===== config.mk =====
export PLATFORM = asap7
export DESIGN_NAME = flit_vc_buffer
export DESIGN_NICKNAME = d
export VERILOG_FILES = /design/src/rtl/flit_vc_buffer.sv
export SDC_FILE = /design/constraint.sdc
export NUM_CORES = 1
export LEC_CHECK = 0
export ABC_AREA = 1
export BUFFER_PORTS_ARGS = -buffer_cell BUFx2_ASAP7_75t_R
export CORE_AREA = 2.5 2.5 62 38.4
export CORNER = TC
export CTS_CLUSTER_DIAMETER = 10
export DETAILED_ROUTE_END_ITERATION = 8
export DIE_AREA = 0 0 64.5 40.9
export PLACE_DENSITY = 0.53
export SLEW_MARGIN = 20
export SYNTH_ARGS = -nofsm -noshare
export SYNTH_HDL_FRONTEND = slang
export SYNTH_SLANG_ARGS = --single-unit

===== constraint.sdc =====
# times in ps, capacitances in fF
create_clock -name clk -period 495 [get_ports clk]
set_clock_uncertainty 20 [all_clocks]
set_input_delay 24.75 -clock clk [delete_from_list [all_inputs] [get_ports clk]]
set_output_delay 24.75 -clock clk [all_outputs]
set_load 1 [all_outputs]

===== src/rtl/flit_vc_buffer.sv =====
// Multi-VC flit buffer: NUM_VC circular queues of DEPTH flits behind one write port,
// drained through a round-robin first-word-fall-through read port.
module flit_vc_buffer #(
  parameter int FLIT_WIDTH = 128,
  parameter int DEPTH      = 4,
  parameter int NUM_VC     = 2,
  parameter int DROP_CNT_W = 16,
  localparam int VC_W      = (NUM_VC > 1) ? $clog2(NUM_VC) : 1
) (
  input  logic                  clk,
  input  logic                  rst,
  input  logic                  flush,
  input  logic                  in_valid,
  input  logic [VC_W-1:0]       in_vc,
  input  logic [FLIT_WIDTH-1:0] in_flit,
  output logic                  in_ready,
  output logic                  out_valid,
  input  logic                  out_ready,
  output logic [VC_W-1:0]       out_vc,
  output logic [FLIT_WIDTH-1:0] out_flit,
  output logic [2*NUM_VC-1:0]   vc_state,
  output logic                  overflow,
  output logic [DROP_CNT_W-1:0] drop_count
);

  localparam int PTR_W = $clog2(DEPTH);
  localparam int CNT_W = $clog2(DEPTH + 1);
  localparam logic [CNT_W-1:0] DEPTH_C  = CNT_W'(DEPTH);
  localparam logic [VC_W:0]    NUM_VC_C = (VC_W + 1)'(NUM_VC);

  typedef enum logic [1:0] {
    ST_EMPTY    = 2'd0,
    ST_VACANT   = 2'd1,
    ST_FULL     = 2'd2,
    ST_OVERFULL = 2'd3
  } state_t;

  // Flit storage is deliberately left out of reset.
  logic [FLIT_WIDTH-1:0] data_buffer [NUM_VC][DEPTH];

  logic [PTR_W-1:0] push_index [NUM_VC];
  logic [PTR_W-1:0] pop_index  [NUM_VC];
  logic [CNT_W-1:0] count      [NUM_VC];

  logic [VC_W-1:0]       rr_ptr_reg, rr_ptr_next;
  logic                  overflow_reg;
  logic [DROP_CNT_W-1:0] drop_count_reg;

  logic            in_range, push_ok, drop, handshake, sel_found;
  logic [VC_W-1:0] sel_vc;
  logic [PTR_W-1:0] push_slot;
  logic [VC_W:0]   sel_inc;

  assign in_range = {1'b0, in_vc} < NUM_VC_C;

  // Out-of-range VCs never match the loop, so they read as not ready.
  always_comb begin
    in_ready  = 1'b0;
    push_slot = '0;
    for (int v = 0; v < NUM_VC; v++) begin
      if (in_vc == VC_W'(v)) begin
        in_ready  = (count[v] != DEPTH_C);
        push_slot = push_index[v];
      end
    end
  end

  assign push_ok = in_valid & in_ready & in_range & ~flush;
  assign drop    = in_valid & ~(in_ready & in_range) & ~flush;

  always_comb begin
    logic [VC_W:0] idx;
    idx       = '0;
    sel_found = 1'b0;
    sel_vc    = '0;
    for (int k = 0; k < NUM_VC; k++) begin
      idx = {1'b0, rr_ptr_reg} + (VC_W + 1)'(k);
      if (idx >= NUM_VC_C) idx = idx - NUM_VC_C;
      if (!sel_found && count[idx[VC_W-1:0]] != '0) begin
        sel_found = 1'b1;
        sel_vc    = idx[VC_W-1:0];
      end
    end
  end

  assign out_valid = sel_found;
  assign out_vc    = sel_vc;
  assign out_flit  = data_buffer[sel_vc][pop_index[sel_vc]];
  assign handshake = sel_found & out_ready & ~flush;

  assign sel_inc = {1'b0, sel_vc} + (VC_W + 1)'(1);

  always_comb begin
    rr_ptr_next = rr_ptr_reg;
    if (flush) begin
      rr_ptr_next = '0;
    end else if (handshake) begin
      rr_ptr_next = (sel_inc >= NUM_VC_C) ? '0 : sel_inc[VC_W-1:0];
    end
  end

  always_ff @(posedge clk) begin
    if (push_ok) data_buffer[in_vc][push_slot] <= in_flit;
  end

  for (genvar gi = 0; gi < NUM_VC; gi++) begin : g_vc
    logic [PTR_W-1:0] push_index_reg, pop_index_reg;
    logic [CNT_W-1:0] count_reg;
    logic             overfull_reg;
    logic             push_here, pop_here, drop_here;
    state_t           state;

    assign push_here = push_ok && (in_vc == VC_W'(gi));
    assign pop_here  = handshake && (sel_vc == VC_W'(gi));
    assign drop_here = drop && in_range && (in_vc == VC_W'(gi));

    always_ff @(posedge clk or posedge rst) begin
      if (rst) begin
        push_index_reg <= '0;
        pop_index_reg  <= '0;
        count_reg      <= '0;
        overfull_reg   <= 1'b0;
      end else if (flush) begin
        push_index_reg <= '0;
        pop_index_reg  <= '0;
        count_reg      <= '0;
        overfull_reg   <= 1'b0;
      end else begin
        if (push_here) push_index_reg <= push_index_reg + PTR_W'(1);
        if (pop_here)  pop_index_reg  <= pop_index_reg + PTR_W'(1);
        if (push_here && !pop_here)      count_reg <= count_reg + CNT_W'(1);
        else if (pop_here && !push_here) count_reg <= count_reg - CNT_W'(1);
        // A pop always ends the overfull episode, even if a drop lands the same cycle.
        if (pop_here)       overfull_reg <= 1'b0;
        else if (drop_here) overfull_reg <= 1'b1;
      end
    end

    always_comb begin
      state = ST_VACANT;
      if (count_reg == '0)           state = ST_EMPTY;
      else if (count_reg == DEPTH_C) state = overfull_reg ? ST_OVERFULL : ST_FULL;
    end

    assign push_index[gi]       = push_index_reg;
    assign pop_index[gi]        = pop_index_reg;
    assign count[gi]            = count_reg;
    assign vc_state[2*gi +: 2]  = state;
  end

  always_ff @(posedge clk or posedge rst) begin
    if (rst) begin
      rr_ptr_reg     <= '0;
      overflow_reg   <= 1'b0;
      drop_count_reg <= '0;
    end else begin
      rr_ptr_reg   <= rr_ptr_next;
      overflow_reg <= drop;
      if (drop && drop_count_reg != '1) drop_count_reg <= drop_count_reg + DROP_CNT_W'(1);
    end
  end

  assign overflow   = overflow_reg;
  assign drop_count = drop_count_reg;

endmodule


==> results of run 1 <==
power by group through the flow:
stage          registers [mW]  clock network (mW)  logic (mW)
6_report                 3.77                2.26        8.37
5_1_grt                  3.80                2.36        8.80
4_1_cts                  3.78                2.28        7.89
3_5_place_dp             3.86                   0        7.10
3_3_place_gp             3.86                   0        7.12
2_1_floorplan            3.83                   0        5.57
per-stage QoR:
step | area, um^2 | utilization, % | TNS, ps | setup slack, ps | cells
3_5_place_dp | 759 | 35.8 | 0 | 18.0 | 6294
2_1_floorplan | 741 | - | 0 | 93.9 | 5880
3_3_place_gp | 759 | 35.8 | 0 | 18.7 | 6294
4_1_cts | 866 | 40.8 | -4108 | -37.5 | 7253
6_report | 878 | 41.5 | -2878 | -36.1 | 7308
5_1_grt | 878 | 41.5 | -6278 | -63.0 | 7308
worst reg2reg max path: cells and delay by family (launching register included):
kind,cells,stage delay (ps)
compound gates,1,24
buf+inv,5,191
flops,1,73
simple gates,6,169
per-layer routing:
layer  vias up  global-route usage [%]  wire length [um]
M1       21200                       -                 -
M2       31200                    23.0              9270
M3        2695                    16.3              9030
M4         361                    2.13              1830
M5           0                    1.29               455
M6           0                       0                 0
M7           -                       0                 0
final cells by class:
type,instances,area share [%]
clock buffer,87,3.29
inverter,429,2.16
tie,34,0.169
tap,398,1.32
timing repair inverter,1,0.00996
sequential,1058,35.5
clock inverter,17,0.277
timing repair buffer,1394,14.7
multi-input combinational,3890,42.6
cell families after synthesis:
family	share of synthesized area, %
flip-flops	42.1
XOR/XNOR	0.347
AND/OR/NAND/NOR	16.7
other	0.00592
buffers and inverters	7.35
AO/OA/AOI/OAI	33.5
timing repair:
item                                     CTS  global route
resized for setup                        273           131
hold buffers                             804             0
endpoints found under the setup margin   128           131
cloned                                    25            32
setup buffers                             27            24
endpoints found under the hold margin   1081             0
pin swaps                                 54            51
how the worst max path moves through the flow:
stage | slack, ps | depth (start not counted) | endpoint
6_report | -36 | 12 | out_flit[15]
5_1_grt | -63 | 12 | out_flit[8]
4_1_cts | -37 | 12 | out_flit[27]
3_5_place_dp | 18 | 10 | out_flit[22]
3_3_place_gp | 19 | 10 | out_flit[22]
2_1_floorplan | 94 | 11 | out_flit[5]
cells in the final DEF (no fill, tap or decap), drive strengths merged:
cell       netlist  final
OA21           770    770
CKINVDC          0      3
OR3              3      3
OR4              1      1
INV            429    444
NAND3            7      7
XOR2            16     16
OA31             1      1
BUF            469   1481
NOR3             1      1
AOI211           2      2
OAI21          660    660
AOI21           11     11
NAND2          956    956
DFFASRHQN       34     34
TIEHI            1     34
AND2            10     10
AO21          1030   1030
DFFHQN        1024   1024
NOR2           409    409
AND4             2      2
AND3            11     11
cells in the mapped netlist:
cell type       n  area, um^2
BUFx4           1       0.102
NAND3x1         7        1.12
INVx1         428        18.7
AOI21x1        11        1.28
OR3x1           3       0.262
BUFx4f         18        2.10
OA21x2        770        78.6
INVx2           1      0.0583
DFFASRHQNx1    34        12.9
AND3x1         11       0.962
XOR2x2         16        2.57
AOI211x1        2       0.350
TIEHIx1         1      0.0437
BUFx6f          1       0.146
BUFx2         417        30.4
BUFx3          32        2.80
DFFHQNx1     1024         299
OA31x2          1       0.219
NOR3x1          1       0.160
NAND2x2         2       0.292
OR4x1           1       0.102
NAND2x1       954        83.5
AND4x1          2       0.204
NOR2x1        409        35.8
AO21x1       1030        90.1
AND2x2         10       0.875
OAI21x1       660        77.0
==> run metrics, run 1 <==
Detail Route Antenna Nets=0; PwrDens=approximately 16000 nW/um^2; Final Hold Viols=0; H-tree Lvls=2; max_cap viols=0; vias in the first global route=~48000; die area=~2600 um^2; clock network fraction of design power=around 16%; slowest cell delay on critical path=roughly 73 ps; largest net degree at the start of global routing=a little over 70; RSZ-0062 raised after global routing=true; die extent in y=approximately 40 um; routed wire length=between 20000 and 25000 um; core area=2120 um^2; crit path max-delay cell type=DFFASRHQNx1; post-synthesis cell count=~5800; fill cell total of the finished layout=roughly 10000; first-pass GRT wire length=approximately 29000 um; critical path class=register to output port; Ys Warns=1; failing checks=negative setup slack; clk buf depth=3; Top Ports=~290; WHS Path Cells=7; CTS sink count=between 1000 and 1500; share of cells above drive strength 1=between 30% and 40%; Tmin final=531 ps; Leak=829 nW; crit path buf inv count=4; VDD IR-drop max=6.43 mV; Seq/Total Area, Yosys=between 40% and 50%; max reg flops=about 1000; Seq pwr share=between 20% and 30%; element type at the critical path end=output port; top achievable clock speed=approximately 1900 MHz; status=complete, but fails checks; initial core utilization=a little over a third; R2R depth=12; CTS Root Cell=BUFx16f; CP Cell Sequence=NAND2x2 > OAI21x1 > NAND2x2 > BUFx3 > BUFx16f > BUFx12f > NOR2x1 > AO21x1 > OAI21x1 > AO21x1 > NAND2x2 > BUFx2; WP data required=between 400 and 500 ps; Min Hold Slack=around 20 ps; worst rel slew slack=between 20% and 30%; Worst setup SP type=register; total chip power=~14 mW; storage element area=311 um^2; Buffers on Ports=285; Reg2Reg Setup Slack=around 15 ps; grt total ovfl=0; Worst Hold Class=primary input to register; DR vias=between 50000 and 60000; vias per cell=roughly 7.6; Combinational Power Share=58.1%; final worst slack=-36.1 ps; RD Place Congestion=0.551; multi-input gate area in the final layout=approximately 370 um^2; Worst EP arrival=a little under 500 ps; RR Endpoint=data_buffer[1][35]$_DFFE_PP_; FF-to-FF Start=g_vc[1].count_reg[0]$_DFFE_PP0P_; DIE WIDTH=around 65 um; ant diodes=0; number of buffers created by CTS=56; CP Max Fanout=48; sw frac=38.4%; CP startpoint=g_vc[0].count_reg[1]$_DFFE_PP0P_; Period Utilization, post-route=107%; Std-Cell Rows=132; Clk Latency, worst-skew pair=about 97 ps; Crit path max-delay family=buffers and inverters; Area Growth Syn to Fin=18.8%; Critical Path Most Common Cell=NAND2x2; Syn Std Cell Area=roughly 740 um^2; Yosys reg bits=roughly 1100; Internal Pwr Total=about 9 mW; Hold EP=g_vc[0].push_index_reg[0]$_DFFE_PP0P_; Yosys cell types=27; Final Net Count=about 7000; Final setup viols=128; half-perimeter wire length after placement=roughly 13000 um; drc violations=0; switching power=around 5.5 mW; Worst-path clk slew=around 19 ps; drt pass-1 iters=6; slew at the pin closest to its max-slew limit=roughly 230 ps; TritonCTS clock tree=done; overall fraction of global-route tracks in use=a little under 9%; pins over their slew limit=0; 1st-iter DRT viols=1077; Post-Syn Area per Cell=between 0.1 and 0.15 um^2; Avg WL per Cell=roughly 2.8 um; start point of the worst hold path=in_valid
Power figures use the tool's default switching activity.
==> run 2, diff against run 1 <==
- ABC_AREA: 1 -> unset
- CORE_AREA: 2.5 2.5 62 38.4 -> 2.5 2.5 60.8 37.7
- DIE_AREA: 0 0 64.5 40.9 -> 0 0 63.3 40.2
==> run 2 against run 1 <==
Against the previous run:
- global-route usage decreased by 0.25 points
- the run now ends clean
- synthesized area fell by 4.0%
- wire length shrank 8.3%
- final cell count is 5.7% lower
==> run metrics, run 2 <==
share of cells above drive strength 1=37.7% (+4.0 points); Top Ports=286 (unchanged); H-tree Lvls=2 (unchanged); Yosys cell types=36 (+33%); synth cell count leaders=AO21x1, DFFHQNx1, NOR2x1, NAND2x1, INVx1; core area=2030 um^2 (-4.3%); Period Utilization, post-route=98.2% (-9.1 points); Avg WL per Cell=2.74 um (-2.8%); RSZ-0062 raised after global routing=true; clock network fraction of design power=19.3% (+3.6 points); Yosys top cell by area=DFFHQNx1; 1st-iter DRT viols=1010 (-6.2%); slew at the pin closest to its max-slew limit=256 ps (+23.4 ps); Buffers on Ports=285 (unchanged); DIE WIDTH=63.3 um (-1.9%); Worst setup SP type=register; Crit path max-delay family=buffers and inverters; die area=2540 um^2 (-3.5%); number of buffers created by CTS=55 (-1.8%); top achievable clock speed=2060 MHz (+9.3%); Std-Cell Rows=129 (-2.3%); clk buf depth=3 (unchanged); sw frac=31.8% (-6.6 points); CP startpoint=g_vc[1].pop_index_reg[0]$_DFFE_PP0P_; CP Max Fanout=67 (+40%); DP Area=719 um^2 (-5.3%); Final Cell Area=821 um^2 (-6.6%); Combinational Power Share=46.2% (-12 points); area share of the largest cell type after synthesis=42.1% (+1.7 points); Final Hold Viols=0 (unchanged); half-perimeter wire length after placement=11700 um (-7.5%); Detail Route Antenna Nets=0 (unchanged); Worst-path clk slew=18 ps (about the same); Seq/Total Area, Yosys=43.9% (+1.7 points); Area Growth Syn to Fin=15.6%; element type at the critical path end=output port; ys async rst share=3.21% (unchanged); FF-to-FF Start=g_vc[0].count_reg[1]$_DFFE_PP0P_; Fin Setup TNS=0 ps (+2878 ps); DR vias=51700 (-6.7%); pre-CTS setup slack=70.0 ps (+52.0 ps); critical path class=register to output port; Worst Hold Class=primary input to async pin; Tmin final=486 ps (-45.0 ps); crit path max-delay cell type=DFFASRHQNx1; Seq pwr share=34.4% (+8.2 points); CP Cell Sequence=BUFx6f > BUFx10 > NAND2x1 > OA211x2 > OR3x1 > OA21x2 > BUFx2; count leader, synth=AO21x1; Post-Syn Area per Cell=0.128 um^2 (+1.6%); die extent in y=40.2 um (-1.7%); largest net degree at the start of global routing=69 (-4.2%); most common cell after layout, fill and taps aside=AO21x1; CTS Root Cell=BUFx16f; VDD IR-drop max=5.08 mV (-21%); initial core utilization=35.0% (+0.13 points); final worst slack=8.89 ps (+45.0 ps); slowest cell delay on critical path=71 ps (-2 ps); Internal Pwr Total=8.00 mW (-9.8%); first-pass GRT wire length=27400 um (-6.2%); Final Net Count=6589 (-5.8%); total chip power=11.7 mW (-19%); grt total ovfl=0 (unchanged); ranking of synthesized cells by area=DFFHQNx1, AO21x1, NOR2x1, NAND2x1, OA211x2; worst rel slew slack=19.9% (-7.3 points); switching power=3.73 mW (-33%); overall fraction of global-route tracks in use=8.50% (-0.25 points); max reg flops=1024 (unchanged); pins over their slew limit=0 (unchanged); Reg2Reg Setup Slack=37 ps (+22 ps); Leak=758 nW (-8.6%); commonest cells after routing, fill and taps aside=AO21x1, DFFHQNx1, BUFx2, NOR2x1, NAND2x1; TritonCTS clock tree=done; ys flop type=DFFHQNx1; status=finished, final reports clean; post-synthesis cell count=5525 (-5.5%); vias in the first global route=45400 (-6.0%); RD Place Congestion=0.545 (-1.1%); CTS sink count=1058 (unchanged); Ys Warns=1 (unchanged); WP data required=450 ps (about the same); Final setup viols=0 (-100%); Worst EP arrival=441 ps (-45 ps); Yosys reg bits=1058 (unchanged); PwrDens=14300 nW/um^2 (-13%); crit path buf inv count=3 (-1); max_cap viols=0 (unchanged); drc violations=0 (unchanged); vias per cell=7.51 (-0.98%); Syn Std Cell Area=710 um^2 (-4.0%); Clk Latency, worst-skew pair=97 ps (about the same); routed wire length=18900 um (-8.3%); drt pass-1 iters=4 (-2); ant diodes=0 (unchanged)
-- run 2: logic make-up (layout without fill, tap and decap cells) --
group	Yosys count	count (layout)	share of synthesized area [%]
AND/OR/NAND/NOR	1758	1758	21.8
buffers and inverters	862	1803	8.63
other	1	34	0.00616
XOR/XNOR	13	13	0.294
AO/OA/AOI/OAI	1833	1833	25.4
flip-flops	1058	1058	43.9
-- run 2: final timing paths --
check	endpoint	cells after the start
worst max-delay path	out_flit[20]	7
worst min-delay path	drop_count[9]$_DFFE_PP0P_	7
worst max register to register	data_buffer[0][304]$_DFFE_PP_	10
worst min register to register	drop_count[13]$_DFFE_PP0P_	1
max in group asynchronous	g_vc[1].pop_index_reg[0]$_DFFE_PP0P_	7
min in group clk	data_buffer[1][327]$_DFFE_PP_	6
-- run 2: cell type report --
cell class              instances  area [um^2]
multi-input cells            3604          337
clock buffers                  87         29.5
well taps                     389         11.3
flip-flops and latches       1058          311
tie cells                      34         1.49
repair buffers               1277          108
inverters                     423         18.9
repair inverters                2        0.233
clock inverters                14         2.08
fillers                     10100         1210
-- run 2: worst register-to-register path: cells and delay by family (launching register included) --
family / cells / stage delay, ps
flops: 1 / 72
buf+inv: 5 / 196
compound gates: 1 / 25
simple gates: 4 / 136
-- run 2: power groups by stage --
stage / clock [mW] / combinational, mW / sequential [mW]
global route: 2.37 / 5.73 / 4.08
finish: 2.27 / 5.42 / 4.04
global placement: 0 / 4.78 / 4.14
CTS: 2.29 / 5.19 / 4.05
detailed placement: 0 / 4.78 / 4.13
floorplan: 0 / 3.75 / 4.09
-- run 2: per-layer routing --
layer	global-route usage, %	up-vias	wire [um]
M1	-	20000	-
M2	22.7	28900	8830
M3	15.5	2494	8140
M4	1.95	296	1480
M5	1.29	0	429
M6	0	0	0
M7	0	-	0
-- run 2: timing repair --
item	CTS	global route
pin swaps	8	31
gates cloned	7	16
endpoints found under the hold margin	1080	0
setup endpoints to repair	128	117
hold buffers	775	0
gates resized for setup	76	109
setup buffers	16	12
-- run 2: metrics by stage --
| stage | util, % | cells | hold slack (ps) |
|---|---|---|---|
| floorplan | - | 5558 | 12.9 |
| global placement | 35.5 | 5962 | 41.3 |
| detailed placement | 35.5 | 5962 | 41.4 |
| CTS | 40.1 | 6861 | 0.329 |
| global route | 40.5 | 6888 | 9.18 |
| finish | 40.5 | 6888 | 14.2 |
==> run 3, diff against run 2 <==
- CTS_BUF_LIST: unset -> BUFx4_ASAP7_75t_R BUFx8_ASAP7_75t_R
==> run 3 against run 2 <==
Against the previous run:
- the flow now finishes with violations (negative setup slack)
- sequential share of layout area is 0.50 points lower
- worst setup slack worse by 11 ps
- highest routed layer unchanged
- non-clock buffer count up 91
- die area unchanged
- wire length is 3.6% higher
- sequential power barely moved
- cell area is 1.3% higher
- utilization is 0.54 points higher
- combinational power grew 4.1%
- critical path depth stayed put
- sequential cell count unchanged
==> run metrics, run 3 (synthesized netlist as in run 2, its figures left out) <==
status=complete, but fails checks; failing checks=negative setup slack; CP Max Fanout=67 (unchanged); routed wire length=19500 um (+3.6%); worst rel slew slack=23.5% (+3.6 points); Hold EP=data_buffer[0][349]$_DFFE_PP_; H-tree Lvls=3 (+1); drt pass-1 iters=5 (+1); Combinational Power Share=47.7% (+1.5 points); fin cells=7095 (+3.0%); die area=2540 um^2 (unchanged); Clk Latency, worst-skew pair=105 ps (+8 ps); Fin Setup TNS=-1.74 ps (-1.74 ps); Crit path max-delay family=buffers and inverters; share of cells above drive strength 1=39.6% (+1.9 points); Top Ports=286 (unchanged); start point of the worst hold path=in_flit[93]; Worst setup SP type=register; pre-CTS setup slack=70.0 ps (unchanged); largest net degree at the start of global routing=69 (unchanged); TritonCTS clock tree=done; number of buffers created by CTS=120 (+120%); most common cell after layout, fill and taps aside=BUFx2; grt total ovfl=0 (unchanged); M3 wire len=8300 um (+2.0%); clk buf depth=3 (unchanged); Worst Hold Class=primary input to register; switching power=3.79 mW (+1.6%); first-pass GRT wire length=28200 um (+2.9%); FF-to-FF Start=g_vc[0].count_reg[0]$_DFFE_PP0P_; Tmin final=497 ps (+10.5 ps); crit path max-delay cell type=DFFASRHQNx1; R2R depth=10 (unchanged); Final setup viols=2 (+2); routed wl M4=1670 um (+13%); die extent in y=40.2 um (unchanged); 1st-iter DRT viols=938 (-7.1%); global route hottest layer=M2; Final Hold Viols=0 (unchanged); max reg flops=1024 (unchanged); GR M3 Demand/Resource=15.9% (+0.35 points); Leak=764 nW (+0.79%); VDD IR-drop max=4.39 mV (-14%); vias per cell=7.46 (-0.67%); Buffers on Ports=285 (unchanged); half-perimeter wire length after placement=11700 um (unchanged); element type at the critical path end=output port; CTS Root Cell=BUFx8; Std-Cell Rows=129 (unchanged); ant diodes=0 (unchanged); DIE WIDTH=63.3 um (unchanged); vias in the first global route=46500 (+2.4%); M2 usage=23.4% (+0.71 points); initial core utilization=35.0% (unchanged); overall fraction of global-route tracks in use=8.80% (+0.30 points); core area=2030 um^2 (unchanged); CP Cell Sequence=BUFx6f > BUFx10 > NAND2x1 > OA211x2 > OR3x1 > OA21x2 > BUFx2; Area Growth Syn to Fin=17.2%; Final Util=41.0% (+0.54 points); M4 usage=2.27% (+0.32 points); WL M2=9080 um (+2.9%); Period Utilization, post-route=100% (+2.1 points); drc violations=0 (unchanged); crit path buf inv count=3 (unchanged); WP data required=450 ps (about the same); RSZ-0062 raised after global routing=true; Reg2Reg Setup Slack=42 ps (+6 ps); CTS sink count=1058 (unchanged); commonest cells after routing, fill and taps aside=BUFx2, AO21x1, DFFHQNx1, NOR2x1, NAND2x1; Worst-path clk slew=16 ps (about the same); top achievable clock speed=2010 MHz (-2.1%); Avg WL per Cell=2.75 um (+0.54%); Final Net Count=6745 (+2.4%); clock network fraction of design power=18.0% (-1.3 points); critical path class=register to output port; Detail Route Antenna Nets=0 (unchanged); final worst slack=-1.64 ps (-10.5 ps); Internal Pwr Total=8.03 mW (+0.39%); total chip power=11.8 mW (+0.77%); sw frac=32.1% (+0.26 points); RR Endpoint=data_buffer[0][304]$_DFFE_PP_; dpl cells=5962 (unchanged); RD Place Congestion=0.545 (unchanged); pins over their slew limit=0 (unchanged); max_cap viols=0 (unchanged); DR vias=52900 (+2.3%); slew at the pin closest to its max-slew limit=245 ps (-11.5 ps); PwrDens=14200 nW/um^2 (-0.55%); slowest cell delay on critical path=70 ps (about the same); Seq pwr share=34.3% (about the same); WHS Path Cells=7; Worst EP arrival=452 ps (+11 ps)
run 3: changes by cell type in the layout (fill, tap and decap cells not counted), moves of 13 or more:
| cell | previous run | this run |
|---|---|---|
| BUFx4f | 22 | 5 |
| BUFx24 | 54 | 0 |
| BUFx10 | 22 | 9 |
| BUFx2 | 1012 | 1071 |
| BUFx8 | 2 | 150 |
| BUFx4 | 1 | 57 |
run 3: worst reg2reg max path, delay by kind of cell (launching register included):
| family | cells | stage delay [ps] |
|---|---|---|
| and+or+nand+nor | 4 | 138 |
| DFF | 1 | 69 |
| AOI/OAI and AO/OA | 1 | 25 |
| buffers and inverters | 5 | 197 |
run 3: routing by layer:
metal  up-vias  share of wire (%)
M7           -                  0
M6           0                  0
M5           0                2.5
M4         375                8.6
M3        2636                 42
M2       29500                 46
M1       20400                  -
run 3: repair_timing:
action,CTS,global route
endpoints found under the hold margin,1081,0
hold buffers,848,0
gates resized for setup,161,90
gates cloned,20,13
pin swaps,12,16
setup endpoints to repair,128,128
setup buffers,16,19
run 3: power groups by stage:
stage               combinational [mW]  sequential (mW)  clock, mW
finish                            5.64             4.05       2.13
global route                      5.95             4.09       2.25
CTS                               5.44             4.05       2.16
detailed placement                4.78             4.13          0
global placement                  4.78             4.14          0
floorplan                         3.75             4.09          0
run 3: layout make-up:
type | count | area, um^2
Fill cell | 10200 | 1200
Multi-Input combinational cell | 3604 | 337
Sequential cell | 1058 | 311
Timing Repair Buffer | 1368 | 118
Clock buffer | 205 | 31.7
Inverter | 423 | 18.9
Tap cell | 389 | 11.3
Tie cell | 34 | 1.49
Clock inverter | 12 | 0.773
Timing Repair inverter | 2 | 0.554
run 3: stage by stage:
step,hold WS (ps),area [um^2]
after floorplan,12.9,711
after detailed placement,41.4,719
after global placement,41.3,719
final,13.5,832
after CTS,0.0243,825
after global routing,4.13,832
run 3: worst max path at each step:
| stage | from | endpoint | slack [ps] | depth (start not counted) |
|---|---|---|---|---|
| after floorplan | g_vc[0].count_reg[1]$_DFFE_PP0P_ | out_flit[106] | 165 | 9 |
| after global routing | g_vc[0].count_reg[1]$_DFFE_PP0P_ | out_flit[126] | -26 | 10 |
| after detailed placement | g_vc[1].count_reg[1]$_DFFE_PP0P_ | out_flit[56] | 70 | 7 |
| after global placement | g_vc[1].count_reg[1]$_DFFE_PP0P_ | out_flit[56] | 68 | 7 |
| after CTS | g_vc[0].count_reg[1]$_DFFE_PP0P_ | out_flit[24] | -11 | 9 |
| final | g_vc[1].pop_index_reg[0]$_DFFE_PP0P_ | out_flit[20] | -2 | 7 |
